<file path="src/rtl/toggle_cover_collector.sv">
// Toggle coverage collector: sticky rise/fall hit bitmaps per sampled bit,
// with each newly covered point drained once over a valid/ready channel.
module toggle_cover_collector #(
  parameter int WIDTH       = 5,
  parameter int COVER_INDEX = 0,
  parameter int COVER_TOTAL = 28338,
  parameter int IDX_W       = 32
) (
  input  logic                           clock,
  input  logic                           reset,
  input  logic                           enable,
  input  logic [WIDTH-1:0]               sample,
  output logic                           report_valid,
  input  logic                           report_ready,
  output logic [IDX_W-1:0]               report_index,
  output logic                           report_fall,
  input  logic                           clear_req,
  output logic                           clear_done,
  output logic [$clog2(2*WIDTH+1)-1:0]   covered_count,
  output logic                           all_covered
);

  localparam int unsigned N  = 2 * WIDTH;
  localparam int          PW = $clog2(N);
  localparam int          CW = $clog2(2*WIDTH+1);

  if (WIDTH < 1 || COVER_INDEX + 2*WIDTH > COVER_TOTAL) begin : g_param_check
    $error("toggle_cover_collector: bad WIDTH/COVER_INDEX/COVER_TOTAL");
  end

  typedef enum logic [1:0] {IDLE, REPORT, CLEAR} state_t;
  state_t state, state_nx;

  logic [WIDTH-1:0] prev;
  logic             primed;
  logic [N-1:0]     hit, pending;
  logic             clr_pend;
  logic [PW-1:0]    cur_pt, pick;
  logic             found;
  logic [N-1:0]     edges, hit_nx, pend_set, ack_mask, cand;
  logic             load, ack, do_clear;
  logic [CW-1:0]    count_nx;

  // Bits [WIDTH-1:0] are rise points, [2*WIDTH-1:WIDTH] are fall points.
  always_comb begin
    edges = '0;
    if (enable && primed && state != CLEAR)
      edges = {prev & ~sample, ~prev & sample};
    hit_nx   = do_clear ? '0 : (hit | edges);
    pend_set = edges & ~hit;
  end

  always_comb begin
    ack_mask = '0;
    for (int unsigned i = 0; i < N; i++)
      ack_mask[i] = (cur_pt == PW'(i));
  end

  always_comb begin
    state_nx = state;
    load     = 1'b0;
    ack      = 1'b0;
    do_clear = 1'b0;
    case (state)
      IDLE: begin
        if (clr_pend) state_nx = CLEAR;
        else if (pending != '0) begin
          state_nx = REPORT;
          load     = 1'b1;
        end
      end
      REPORT: begin
        if (report_ready) begin
          ack = 1'b1;
          if (clr_pend) state_nx = CLEAR;
          else if ((pending & ~ack_mask) != '0) begin
            state_nx = REPORT;
            load     = 1'b1;
          end else state_nx = IDLE;
        end
      end
      CLEAR: begin
        do_clear = 1'b1;
        state_nx = IDLE;
      end
      default: state_nx = IDLE;
    endcase
  end

  // Candidates exclude the point being acknowledged so back-to-back reports skip it.
  always_comb begin
    cand  = ack ? (pending & ~ack_mask) : pending;
    pick  = '0;
    found = 1'b0;
    for (int unsigned i = 0; i < N; i++) begin
      if (!found && cand[i]) begin
        pick  = PW'(i);
        found = 1'b1;
      end
    end
  end

  always_comb begin
    count_nx = '0;
    for (int unsigned i = 0; i < N; i++)
      count_nx = count_nx + CW'(hit_nx[i]);
  end

  assign report_valid = (state == REPORT);

  always_ff @(posedge clock or negedge reset) begin
    if (!reset) begin
      state         <= IDLE;
      prev          <= '0;
      primed        <= 1'b0;
      hit           <= '0;
      pending       <= '0;
      clr_pend      <= 1'b0;
      cur_pt        <= '0;
      report_index  <= '0;
      report_fall   <= 1'b0;
      clear_done    <= 1'b0;
      covered_count <= '0;
      all_covered   <= 1'b0;
    end else begin
      state      <= state_nx;
      primed     <= do_clear ? 1'b0 : enable;
      if (enable) prev <= sample;
      hit        <= hit_nx;
      pending    <= do_clear ? '0 : (cand | pend_set);
      clr_pend   <= do_clear ? 1'b0 : (clr_pend | clear_req);
      clear_done <= do_clear;
      if (load) begin
        cur_pt       <= pick;
        report_index <= IDX_W'(COVER_INDEX) + IDX_W'(pick);
        report_fall  <= int'(pick) >= WIDTH;
      end
      covered_count <= count_nx;
      all_covered   <= &hit_nx;
    end
  end

endmodule

</file>
<file path="config.mk">
export PLATFORM = ihp-sg13g2
export DESIGN_NAME = toggle_cover_collector
export DESIGN_NICKNAME = d
export VERILOG_FILES = /design/src/rtl/toggle_cover_collector.sv
export SDC_FILE = /design/constraint.sdc
export NUM_CORES = 1
export LEC_CHECK = 0
export BUFFER_PORTS_ARGS = -buffer_cell sg13g2_buf_2
export CORE_UTILIZATION = 50
export DETAILED_ROUTE_END_ITERATION = 8
export PLACE_DENSITY = 0.76
export SLEW_MARGIN = 0
export SYNTH_ARGS = -nofsm -noshare
export SYNTH_HDL_FRONTEND = slang
export SYNTH_SLANG_ARGS = --single-unit
</file>
<file path="constraint.sdc">
create_clock -name clock -period 1.65 [get_ports clock]
set_input_delay 0.0825 -clock clock [delete_from_list [all_inputs] [get_ports clock]]
set_output_delay 0.0825 -clock clock [all_outputs]
set_load 0.02 [all_outputs]
</file>
==> results of run 1 <==
-- cell usage after synthesis, drive strengths merged --
cell / count / area (sq um)
nand2b: 15 / 136.1
a22oi: 3 / 32.55
nor2: 30 / 221.4
mux2: 8 / 145.2
tielo: 1 / 7.258
nand2: 28 / 206.8
nand3: 8 / 72.58
a221oi: 7 / 101.6
or3: 4 / 52.62
and3: 3 / 38.10
o21ai: 31 / 281.2
nor3: 14 / 134.3
nor4: 5 / 65.32
inv: 22 / 123.4
dfrbpq: 40 / 1960
nor2b: 11 / 99.79
a21oi: 24 / 217.7
nand4: 8 / 87.09
a21o: 9 / 114.3
or2: 4 / 36.29
buf: 38 / 335.7
and4: 1 / 14.52
and2: 13 / 121.6
nand3b: 7 / 88.91
xnor2: 5 / 72.58
xor2: 3 / 43.55
-- metrics by stage --
stage	instance area (sq um)	TNS [ns]	std cells	hold WS [ns]	util (%)
2_1_floorplan	5060	-0.1480	369	0.1795	-
3_3_place_gp	5499	-0.3695	434	0.2631	59.72
3_5_place_dp	5499	-0.6412	434	0.2602	59.72
4_1_cts	5734	-0.7391	457	0.01720	62.27
5_1_grt	5868	-1.531	468	0.008428	63.72
6_report	5868	-0.8142	468	0.03081	63.72
-- sequential cells by signal, indices dropped and copies added, names as in the netlist --
register and flops:
all_covered 1, clear_done 1, clr_pend 1, covered_count 4, cur_pt 4, hit 10
pending 10, prev 5, primed 1, report_fall 1, state 2
-- area by class of cell --
type	instances	area [sq um]
inverters	22	123.4
clock buffers	9	130.6
fillers	494	3340
repair buffers	128	1025
multi-input cells	241	2424
flip-flops and latches	40	1961
tie cells	28	203.2
-- worst reg2reg max path, delay by kind of cell (launching register included) --
kind,cells,stage delay (ns)
flops,1,0.18
compound gates,5,0.66
xor+xnor,1,0.12
buf+inv,3,0.30
simple gates,4,0.54
-- metal layers --
layer   routed length [um]  vias up
Metal2                5646     1211
Metal4                 620        0
Metal5                   0        -
Metal3                3743      104
Metal1                   -     1404
-- repair_timing --
item | CTS | global route
pin swaps | 9 | 26
setup endpoints to repair | 4 | 8
setup buffers | 14 | 12
endpoints found under the hold margin | 0 | 0
gates resized for setup | 1 | 15
gates cloned | 0 | 0
-- power groups by stage --
| stage | Combinational [W] | Sequential, W | Clock (W) |
|---|---|---|---|
| 2_1_floorplan | 0.00125 | 0.00185 | 0 |
| 3_3_place_gp | 0.00172 | 0.00184 | 0 |
| 3_5_place_dp | 0.00176 | 0.00184 | 0 |
| 4_1_cts | 0.00190 | 0.00183 | 0.000420 |
| 5_1_grt | 0.00228 | 0.00186 | 0.000454 |
| 6_report | 0.00205 | 0.00183 | 0.000407 |
-- logic make-up (layout without fill, tap and decap cells) --
group           after synthesis  in the layout
compound gates               74             74
xor+xnor                      8              8
buf+inv                      60            159
flops                        40             40
mux                           8              8
other cells                   1             28
simple gates                151            151
-- worst max path at each step --
stage                         startpoint                         end  slack, ns  depth (start not counted)
floorplan           state[0]$_DFFE_PN0P_  covered_count[2]$_DFF_PN0_      -0.08                         12
global placement    state[0]$_DFFE_PN0P_  covered_count[2]$_DFF_PN0_      -0.14                         12
detailed placement  state[0]$_DFFE_PN0P_  covered_count[2]$_DFF_PN0_      -0.24                         11
CTS                 state[0]$_DFFE_PN0P_  covered_count[2]$_DFF_PN0_      -0.21                         13
global route            primed$_DFF_PN0_  covered_count[2]$_DFF_PN0_      -0.37                         12
finish              state[0]$_DFFE_PN0P_  covered_count[2]$_DFF_PN0_      -0.26                         13
==> reports/qor.txt, run 1 <==
Status -> finished, violations left
Failing checks -> negative setup slack
Sequential share of power -> 42.7%
DRT Wirelength -> 10.01 mm
CTS H-Tree Depth -> 3
Critical path class -> reg2reg
Cell Rows -> 25
Maximum VDD drop -> 6.431 mV
Max Fclk -> 523.3 MHz
Ports -> 50
Post-synthesis cell type count -> 36
Crit path cell chain -> nand2b_2 > buf_1 > and2_2 > a221oi_1 > o21ai_1 > buf_2 > buf_1 > and2_2 > o21ai_1 > nand4_1 > o21ai_1 > a22oi_1 > xor2_1
Hold wc startpoint -> clear_req
GPL Wtd Cong -> 0.4735
Hold_buf cts -> 0
Clock Latency Late Sink -> 0.23 ns
Hold Vio Cnt, Final -> 0
Min Tclk post-route -> 1.911 ns
Initial Utilization -> 52.24%
CTS tree -> done
Tot Pwr -> 0.004289 W
Layout Area Growth over Synthesis -> 21.99%
GRT Max-Usage Layer -> Metal2
Chip Height -> 133.1 um
CTS buffer count -> 9
Metal2 Usage GRT -> 22.06%
Crit-path max FO -> 4
Worst reg-to-reg setup slack -> -0.26 ns
Post-synthesis simple-gate area fraction -> 28.59%
Clk buf depth -> 2
Slowest-stage cell, CP -> nand4_1
Final setup margin -> -0.2611 ns
Metal3 Use GR -> 10.46%
GRT Total Usage -> 7.799%
Unrepaired setup endpoints after global routing -> yes
Crit end category -> register
Largest family of logic cells by synthesized area -> simple AND/OR/NAND/NOR gates
Critical path's top delay family -> compound AO/OA/AOI/OAI gates
FF-to-FF End -> covered_count[2]$_DFF_PN0_
IO Port Bufs -> 21
Total core area -> 9208 sq um
Vias per inst -> 5.810
DRC viols -> 0
First-pass GRT wire length -> 15.77 mm
Worst path bufs/invs -> 3
Initial antenna violation count -> 0
Slew Limit Fails -> 0
Total of max-cap violations -> 0
Share of layout cells above drive strength 1 -> 13.68%
Combinational Power Share -> 47.8%
Most used cell, CP -> o21ai_1
Commonest non-fill, non-tap cell in the layout -> buf_1
PwrDens -> 731.0 nW/um^2
Relative slew slack -> 91.11%
Hold Crit Depth -> 3
Clk pwr share -> 9.5%
Final setup viols -> 5
Grt Metal4 use -> 0.1594%
CP required -> 1.75 ns
WL per Instance -> 21.39 um
Mapped cell area -> 4810 sq um
Beginning of the worst register-to-register path -> state[0]$_DFFE_PN0P_
Die ar. -> 17,710 sq um
Tap Cells -> 0
Synth Instances -> 342
Type of the most critical hold path -> in2reg
Switch share -> 33.47%
Largest net degree at the start of global routing -> 9
Int Pwr -> 0.002853 W
Fin crit share -> 115.8%
Critical path launch point type -> register
Commonest cells after routing, fill and taps aside -> buf_1, dfrbpq_1, o21ai_1, buf_2, tielo
Critical path data arrival time -> 2.01 ns
Vias after detailed routing -> 2,719
CP peak stage delay -> 0.20 ns
Leakage -> 237.0 nW
Clock Pin Slew Worst Setup and Hold Paths -> 0.04 ns
Antenna viol nets, final -> 0
Worst R2R Path Depth -> 13
Hold EP -> clr_pend$_DFF_PN0_
Pre-CTS WS -> -0.2406 ns
CTS sink count -> 40
Die width -> 133.1 um
Drt pass-1 iters -> 4
Net Sw Power -> 0.001436 W
Register bit total from synthesis -> 40
Xor/xnor cell area share of the yosys netlist -> 2.414%
Layout Nets -> 480
Max-fanout violation count -> 0
Post-synthesis mux area share -> 3.018%
Complex-gate fraction of the synthesized area -> 15.54%
DRT iter0 DRCs -> 254
Ant. Diodes -> 0
Mapped Avg Cell Area -> 14.06 sq um
Clk_skew -> 0.01064 ns
CTS root buffer -> buf_4
Total grt overflow -> 0
Post-synthesis sequential area ratio -> 40.74%
Ys Warns -> 1
Detailed Place HPWL -> 7.708 mm
Worst-margin pin slew -> 0.2229 ns
Vias in the first global route -> 2,609
Power figures use the tool's default switching activity.
==> inputs of run 2 (changes only) <==
Settings changed: CAP_MARGIN set to 15, CORE_UTILIZATION 50 to 55, PLACE_DENSITY 0.76 to 0.79.
Clock period 1.65 ns to 2.2 ns, I/O delays scaled along.
==> run 2 against run 1 <==
Sequential share of layout area grew 4.5 points. Critical endpoint unchanged. Highest routed layer is now Metal5. Wire length decreased by 10%. The run now ends clean. Fmax shrank 5.7%. Worst hold slack gained 0.033 ns. Design area down 12%. Critical path depth shrank 2. Global-route usage is 0.16 points lower. Count of clock-buffer cells in the layout unchanged. Largest cell class unchanged. Largest power group is now sequential cells.
==> reports/qor.txt, run 2 (synthesis results as in run 1) <==
Worst-margin pin slew -> 0.2668 ns
Leakage -> 226.9 nW
Setup_tns -> 0 ns
Unrepaired setup endpoints after global routing -> no
Min Tclk post-route -> 2.028 ns
IO Port Bufs -> 21
CTS H-Tree Depth -> 3
Layout Nets -> 397
Antenna viol nets, final -> 0
Largest regs -> hit x10, pending x10, prev x5
Clk_skew -> 0.006994 ns
Vias in the first global route -> 2,321
Final setup viols -> 0
Final Core Density -> 61.23%
Hold Vio Cnt, Final -> 0
Ports -> 50
Crit-path max FO -> 7
Largest net degree at the start of global routing -> 9
Tap Cells -> 0
CP required -> 2.30 ns
Initial antenna violation count -> 0
Ant. Diodes -> 0
Commonest cells after routing, fill and taps aside -> dfrbpq_1, o21ai_1, nor2_1
Total grt overflow -> 0
DRT iter0 DRCs -> 284
Vias per inst -> 6.351
Die width -> 128.5 um
PwrDens -> 552.5 nW/um^2
Critical path data arrival time -> 2.13 ns
Maximum VDD drop -> 6.223 mV
Status -> complete, no violations
CTS tree -> done
Commonest non-fill, non-tap cell in the layout -> dfrbpq_1
Fin crit share -> 92.16%
Placement Cell Area -> 4999 sq um
Total of max-cap violations -> 0
Clock Pin Slew Worst Setup and Hold Paths -> 0.04 ns
Critical path launch point type -> register
Cell Rows -> 24
Post-route design area -> 5173 sq um
Slew Limit Fails -> 0
Layout Area Growth over Synthesis -> 7.544%
Crit end category -> register
GPL Wtd Cong -> 0.4918
Chip Height -> 128.5 um
Sequential cell area -> 1960 sq um
WL per Instance -> 23.32 um
First-pass GRT wire length -> 14.15 mm
Detailed Place HPWL -> 7.171 mm
DRC viols -> 0
CTS sink count -> 40
Initial Utilization -> 56.94%
DRT Wirelength -> 8.977 mm
Final setup margin -> 0.1724 ns
Max-fanout violation count -> 0
Drt pass-1 iters -> 4
CTS buffer count -> 9
Type of the most critical hold path -> in2reg
Total core area -> 8448 sq um
GRT Total Usage -> 7.644%
Multi-input gate area -> 2390 sq um
Share of layout cells above drive strength 1 -> 10.65%
Critical path class -> reg2reg
Clk buf depth -> 2
Vias after detailed routing -> 2,445
Die ar. -> 16,520 sq um
Relative slew slack -> 89.36%
CTS root buffer -> buf_4
Pre-CTS WS -> 0.1215 ns
FILL cells -> 453
Max Fclk -> 493.2 MHz
Clock Latency Late Sink -> 0.23 ns
[run 2: cell count changes in the layout (fill, tap and decap cells not counted), sizes merged]
| cell | before | now |
|---|---|---|
| buf | 137 | 54 |
[run 2: final timing paths]
check                                              to            startpoint  slack, ns  depth (start not counted)
max                        covered_count[2]$_DFF_PN0_  state[0]$_DFFE_PN0P_       0.17                         11
min                               prev[3]$_DFFE_PN0P_             sample[3]       0.06                          3
max reg2reg                covered_count[2]$_DFF_PN0_  state[0]$_DFFE_PN0P_       0.17                         11
min reg2reg                      state[1]$_DFFE_PN0P_    clr_pend$_DFF_PN0_       0.30                          2
max in group asynchronous       cur_pt[2]$_DFFE_PN0P_                 reset       1.56                          3
min in group asynchronous         prev[2]$_DFFE_PN0P_                 reset       0.12                          1
[run 2: worst max-delay path: stages (launching register included)]
cell	delay (ns)
dfrbpq_1	0.22
nand2b_2	0.14
buf_1	0.14
nand3_1	0.17
a221oi_1	0.22
or3_2	0.18
nand2_2	0.11
a221oi_1	0.17
nand4_1	0.20
o21ai_1	0.13
a22oi_1	0.10
xor2_1	0.11
[run 2: timing repair]
action | CTS | global route
setup buffers | 0 | 5
resized for setup | 0 | 2
setup endpoints to repair | 0 | 3
hold buffers | 0 | 0
[run 2: per-stage QoR]
step,total power (W),cells,hold WS (ns)
finish,0.002858,385,0.06340
global route,0.003032,385,0.05246
CTS,0.002843,380,0.05502
detailed placement,0.002535,371,0.2785
global placement,0.002498,371,0.2854
floorplan,0.002278,369,0.2070
[run 2: layout make-up]
cell class	instances	share of cell area, %
Clock buffer	9	2.525
Inverter	22	2.420
Multi-Input combinational cell	241	46.19
Sequential cell	40	37.88
Tie cell	28	3.928
Timing Repair Buffer	45	7.050
[run 2: per-layer routing]
metal	share of wire (%)	routed length, um	vias up	track usage [%]
Metal5	0.39	35	-	0
Metal4	6.2	553	5	0.2020
Metal3	39	3457	103	10.58
Metal2	55	4930	1102	21.10
Metal1	-	-	1235	-
[run 2: where the power goes]
| part | switching (W) | internal [W] | total (W) |
|---|---|---|---|
| clock | 0.000153 | 0.000150 | 0.000303 |
| sequential | 0.000109 | 0.00127 | 0.00138 |
| combinational | 0.000695 | 0.000483 | 0.00118 |
| total | 0.000957 | 0.00190 | 0.00286 |
==> inputs of run 3 (changes only) <==
Settings changed: CAP_MARGIN 15 to not set, CORE_UTILIZATION 55 to 40, PLACE_DENSITY 0.79 to not set.
==> run 3 against run 2 <==
Clock skew shrank 0.00060 ns. Core utilization shrank 16 points. Die area grew 27%. Sequential power is essentially flat. Via count shrank 2.4%. Combinational power is essentially flat. Wire length grew 3.5%. Fmax shrank 0.84%. Sequential cell count is the same. Sequential share of layout area shrank 0.17 points. Critical endpoint unchanged.
==> reports/qor.txt, run 3 (synthesis results as in run 1) <==
Maximum VDD drop -> 4.477 mV
Drt pass-1 iters -> 4
Vias per inst -> 6.149
Commonest cells after routing, fill and taps aside -> dfrbpq_1, o21ai_1, nor2_1
CTS root buffer -> buf_4
Critical path data arrival time -> 2.14 ns
IO Port Bufs -> 21
Tap Cells -> 0
Fin crit share -> 92.94%
CTS sink count -> 40
Leakage -> 414.8 nW
Clk_skew -> 0.006395 ns
Max Fclk -> 489.1 MHz
Die ar. -> 20,930 sq um
DRT iter0 DRCs -> 143
DRT Wirelength -> 9.289 mm
Slew Limit Fails -> 0
Initial antenna violation count -> 0
Post-route design area -> 5196 sq um
Total core area -> 11,530 sq um
Clk buf depth -> 2
Critical path launch point type -> register
Commonest non-fill, non-tap cell in the layout -> dfrbpq_1
Initial Utilization -> 41.71%
Final setup viols -> 0
Clock Latency Late Sink -> 0.22 ns
Min Tclk post-route -> 2.045 ns
Cell Rows -> 28
Relative slew slack -> 88.95%
Crit-path max FO -> 8
Largest regs -> hit x10, pending x10, prev x5
Layout Nets -> 400
Cells after DPL -> 372
GPL Wtd Cong -> 0.4909
Metal3 routed WL -> 3.774 mm
Hold Vio Cnt, Final -> 0
Vias in the first global route -> 2,334
Grt Metal4 use -> 0.2618%
Layout Area Growth over Synthesis -> 8.035%
Pre-CTS WS -> 0.1162 ns
WL per Instance -> 23.94 um
Largest net degree at the start of global routing -> 9
Status -> complete, no violations
GRT Max-Usage Layer -> Metal2
WL Metal4 -> 454 um
CTS buffer count -> 9
Chip Height -> 144.7 um
CTS H-Tree Depth -> 3
Metal3 Use GR -> 8.701%
Total grt overflow -> 0
Share of layout cells above drive strength 1 -> 10.82%
Non-Filler Instances -> 388
Vias after detailed routing -> 2,386
Ports -> 50
Detailed Place HPWL -> 7.404 mm
Total of max-cap violations -> 0
CP required -> 2.30 ns
Crit end category -> register
Setup_tns -> 0 ns
First-pass GRT wire length -> 14.37 mm
Critical path class -> reg2reg
Max-fanout violation count -> 0
Type of the most critical hold path -> in2reg
WL Metal2 -> 5.019 mm
Ant. Diodes -> 0
PwrDens -> 552.0 nW/um^2
GRT Total Usage -> 5.974%
Placement Cell Area -> 5008 sq um
Worst-margin pin slew -> 0.2771 ns
Antenna viol nets, final -> 0
CTS tree -> done
DRC viols -> 0
Tot Pwr -> 0.002869 W
Die width -> 144.7 um
Clock Pin Slew Worst Setup and Hold Paths -> 0.04 ns
Final setup margin -> 0.1553 ns
Metal2 Usage GRT -> 15.86%
-- run 3: timing repair --
item | 4_1_cts | 5_1_grt
endpoints found under the setup margin | 0 | 3
gates resized for setup | 0 | 2
hold buffers | 0 | 0
setup buffers | 0 | 7
-- run 3: power breakdown --
part / switching [W] / internal (W) / total (W)
Clock: 0.000154 / 0.000150 / 0.000305
Sequential: 0.000107 / 0.00127 / 0.00138
Combinational: 0.000696 / 0.000493 / 0.00119
Total: 0.000957 / 0.00191 / 0.00287
-- run 3: path summary, 6_finish.rpt --
kind / startpoint / endpoint / slack (ns) / cells past startpoint
setup reg to reg: state[0]$_DFFE_PN0P_ / covered_count[2]$_DFF_PN0_ / 0.16 / 12
min in group asynchronous: reset / prev[2]$_DFFE_PN0P_ / 0.09 / 1
hold / removal: clear_req / clr_pend$_DFF_PN0_ / 0.06 / 3
setup / recovery: state[0]$_DFFE_PN0P_ / covered_count[2]$_DFF_PN0_ / 0.16 / 12
max in group asynchronous: reset / report_fall$_DFFE_PN0P_ / 1.56 / 3
hold reg to reg: clr_pend$_DFF_PN0_ / state[1]$_DFFE_PN0P_ / 0.30 / 2
-- run 3: cell type report --
cell class / instances / area [sq um]
Fill cell: 715 / 6336
Multi-Input combinational cell: 241 / 2390
Sequential cell: 40 / 1960
Timing Repair Buffer: 48 / 390.1
Tie cell: 28 / 203.2
Clock buffer: 9 / 130.6
Inverter: 22 / 123.4
-- run 3: metrics by stage --
step / hold WS (ns) / utilization [%]
final: 0.05882 / 45.06
after global routing: 0.03560 / 45.06
after CTS: 0.04680 / 44.56
after detailed placement: 0.2872 / 43.42
after global placement: 0.2804 / 43.42
after floorplan: 0.2070 / -
-- run 3: worst max-delay path, cell delays in order, from the launching register on --
cell and delay [ns]:
dfrbpq_1 0.21, nand2b_2 0.12, buf_2 0.12, nand3_1 0.17, a221oi_1 0.22, o21ai_1 0.22, buf_1 0.11, nand4_1 0.04
nand4_1 0.13, nor4_2 0.19, o21ai_1 0.11, a22oi_1 0.13, xor2_1 0.12
-- run 3: layer usage --
metal	up-vias	part of all wire (%)
Metal1	1241	-
Metal2	1054	54
Metal3	83	41
Metal4	8	4.9
Metal5	-	0.44
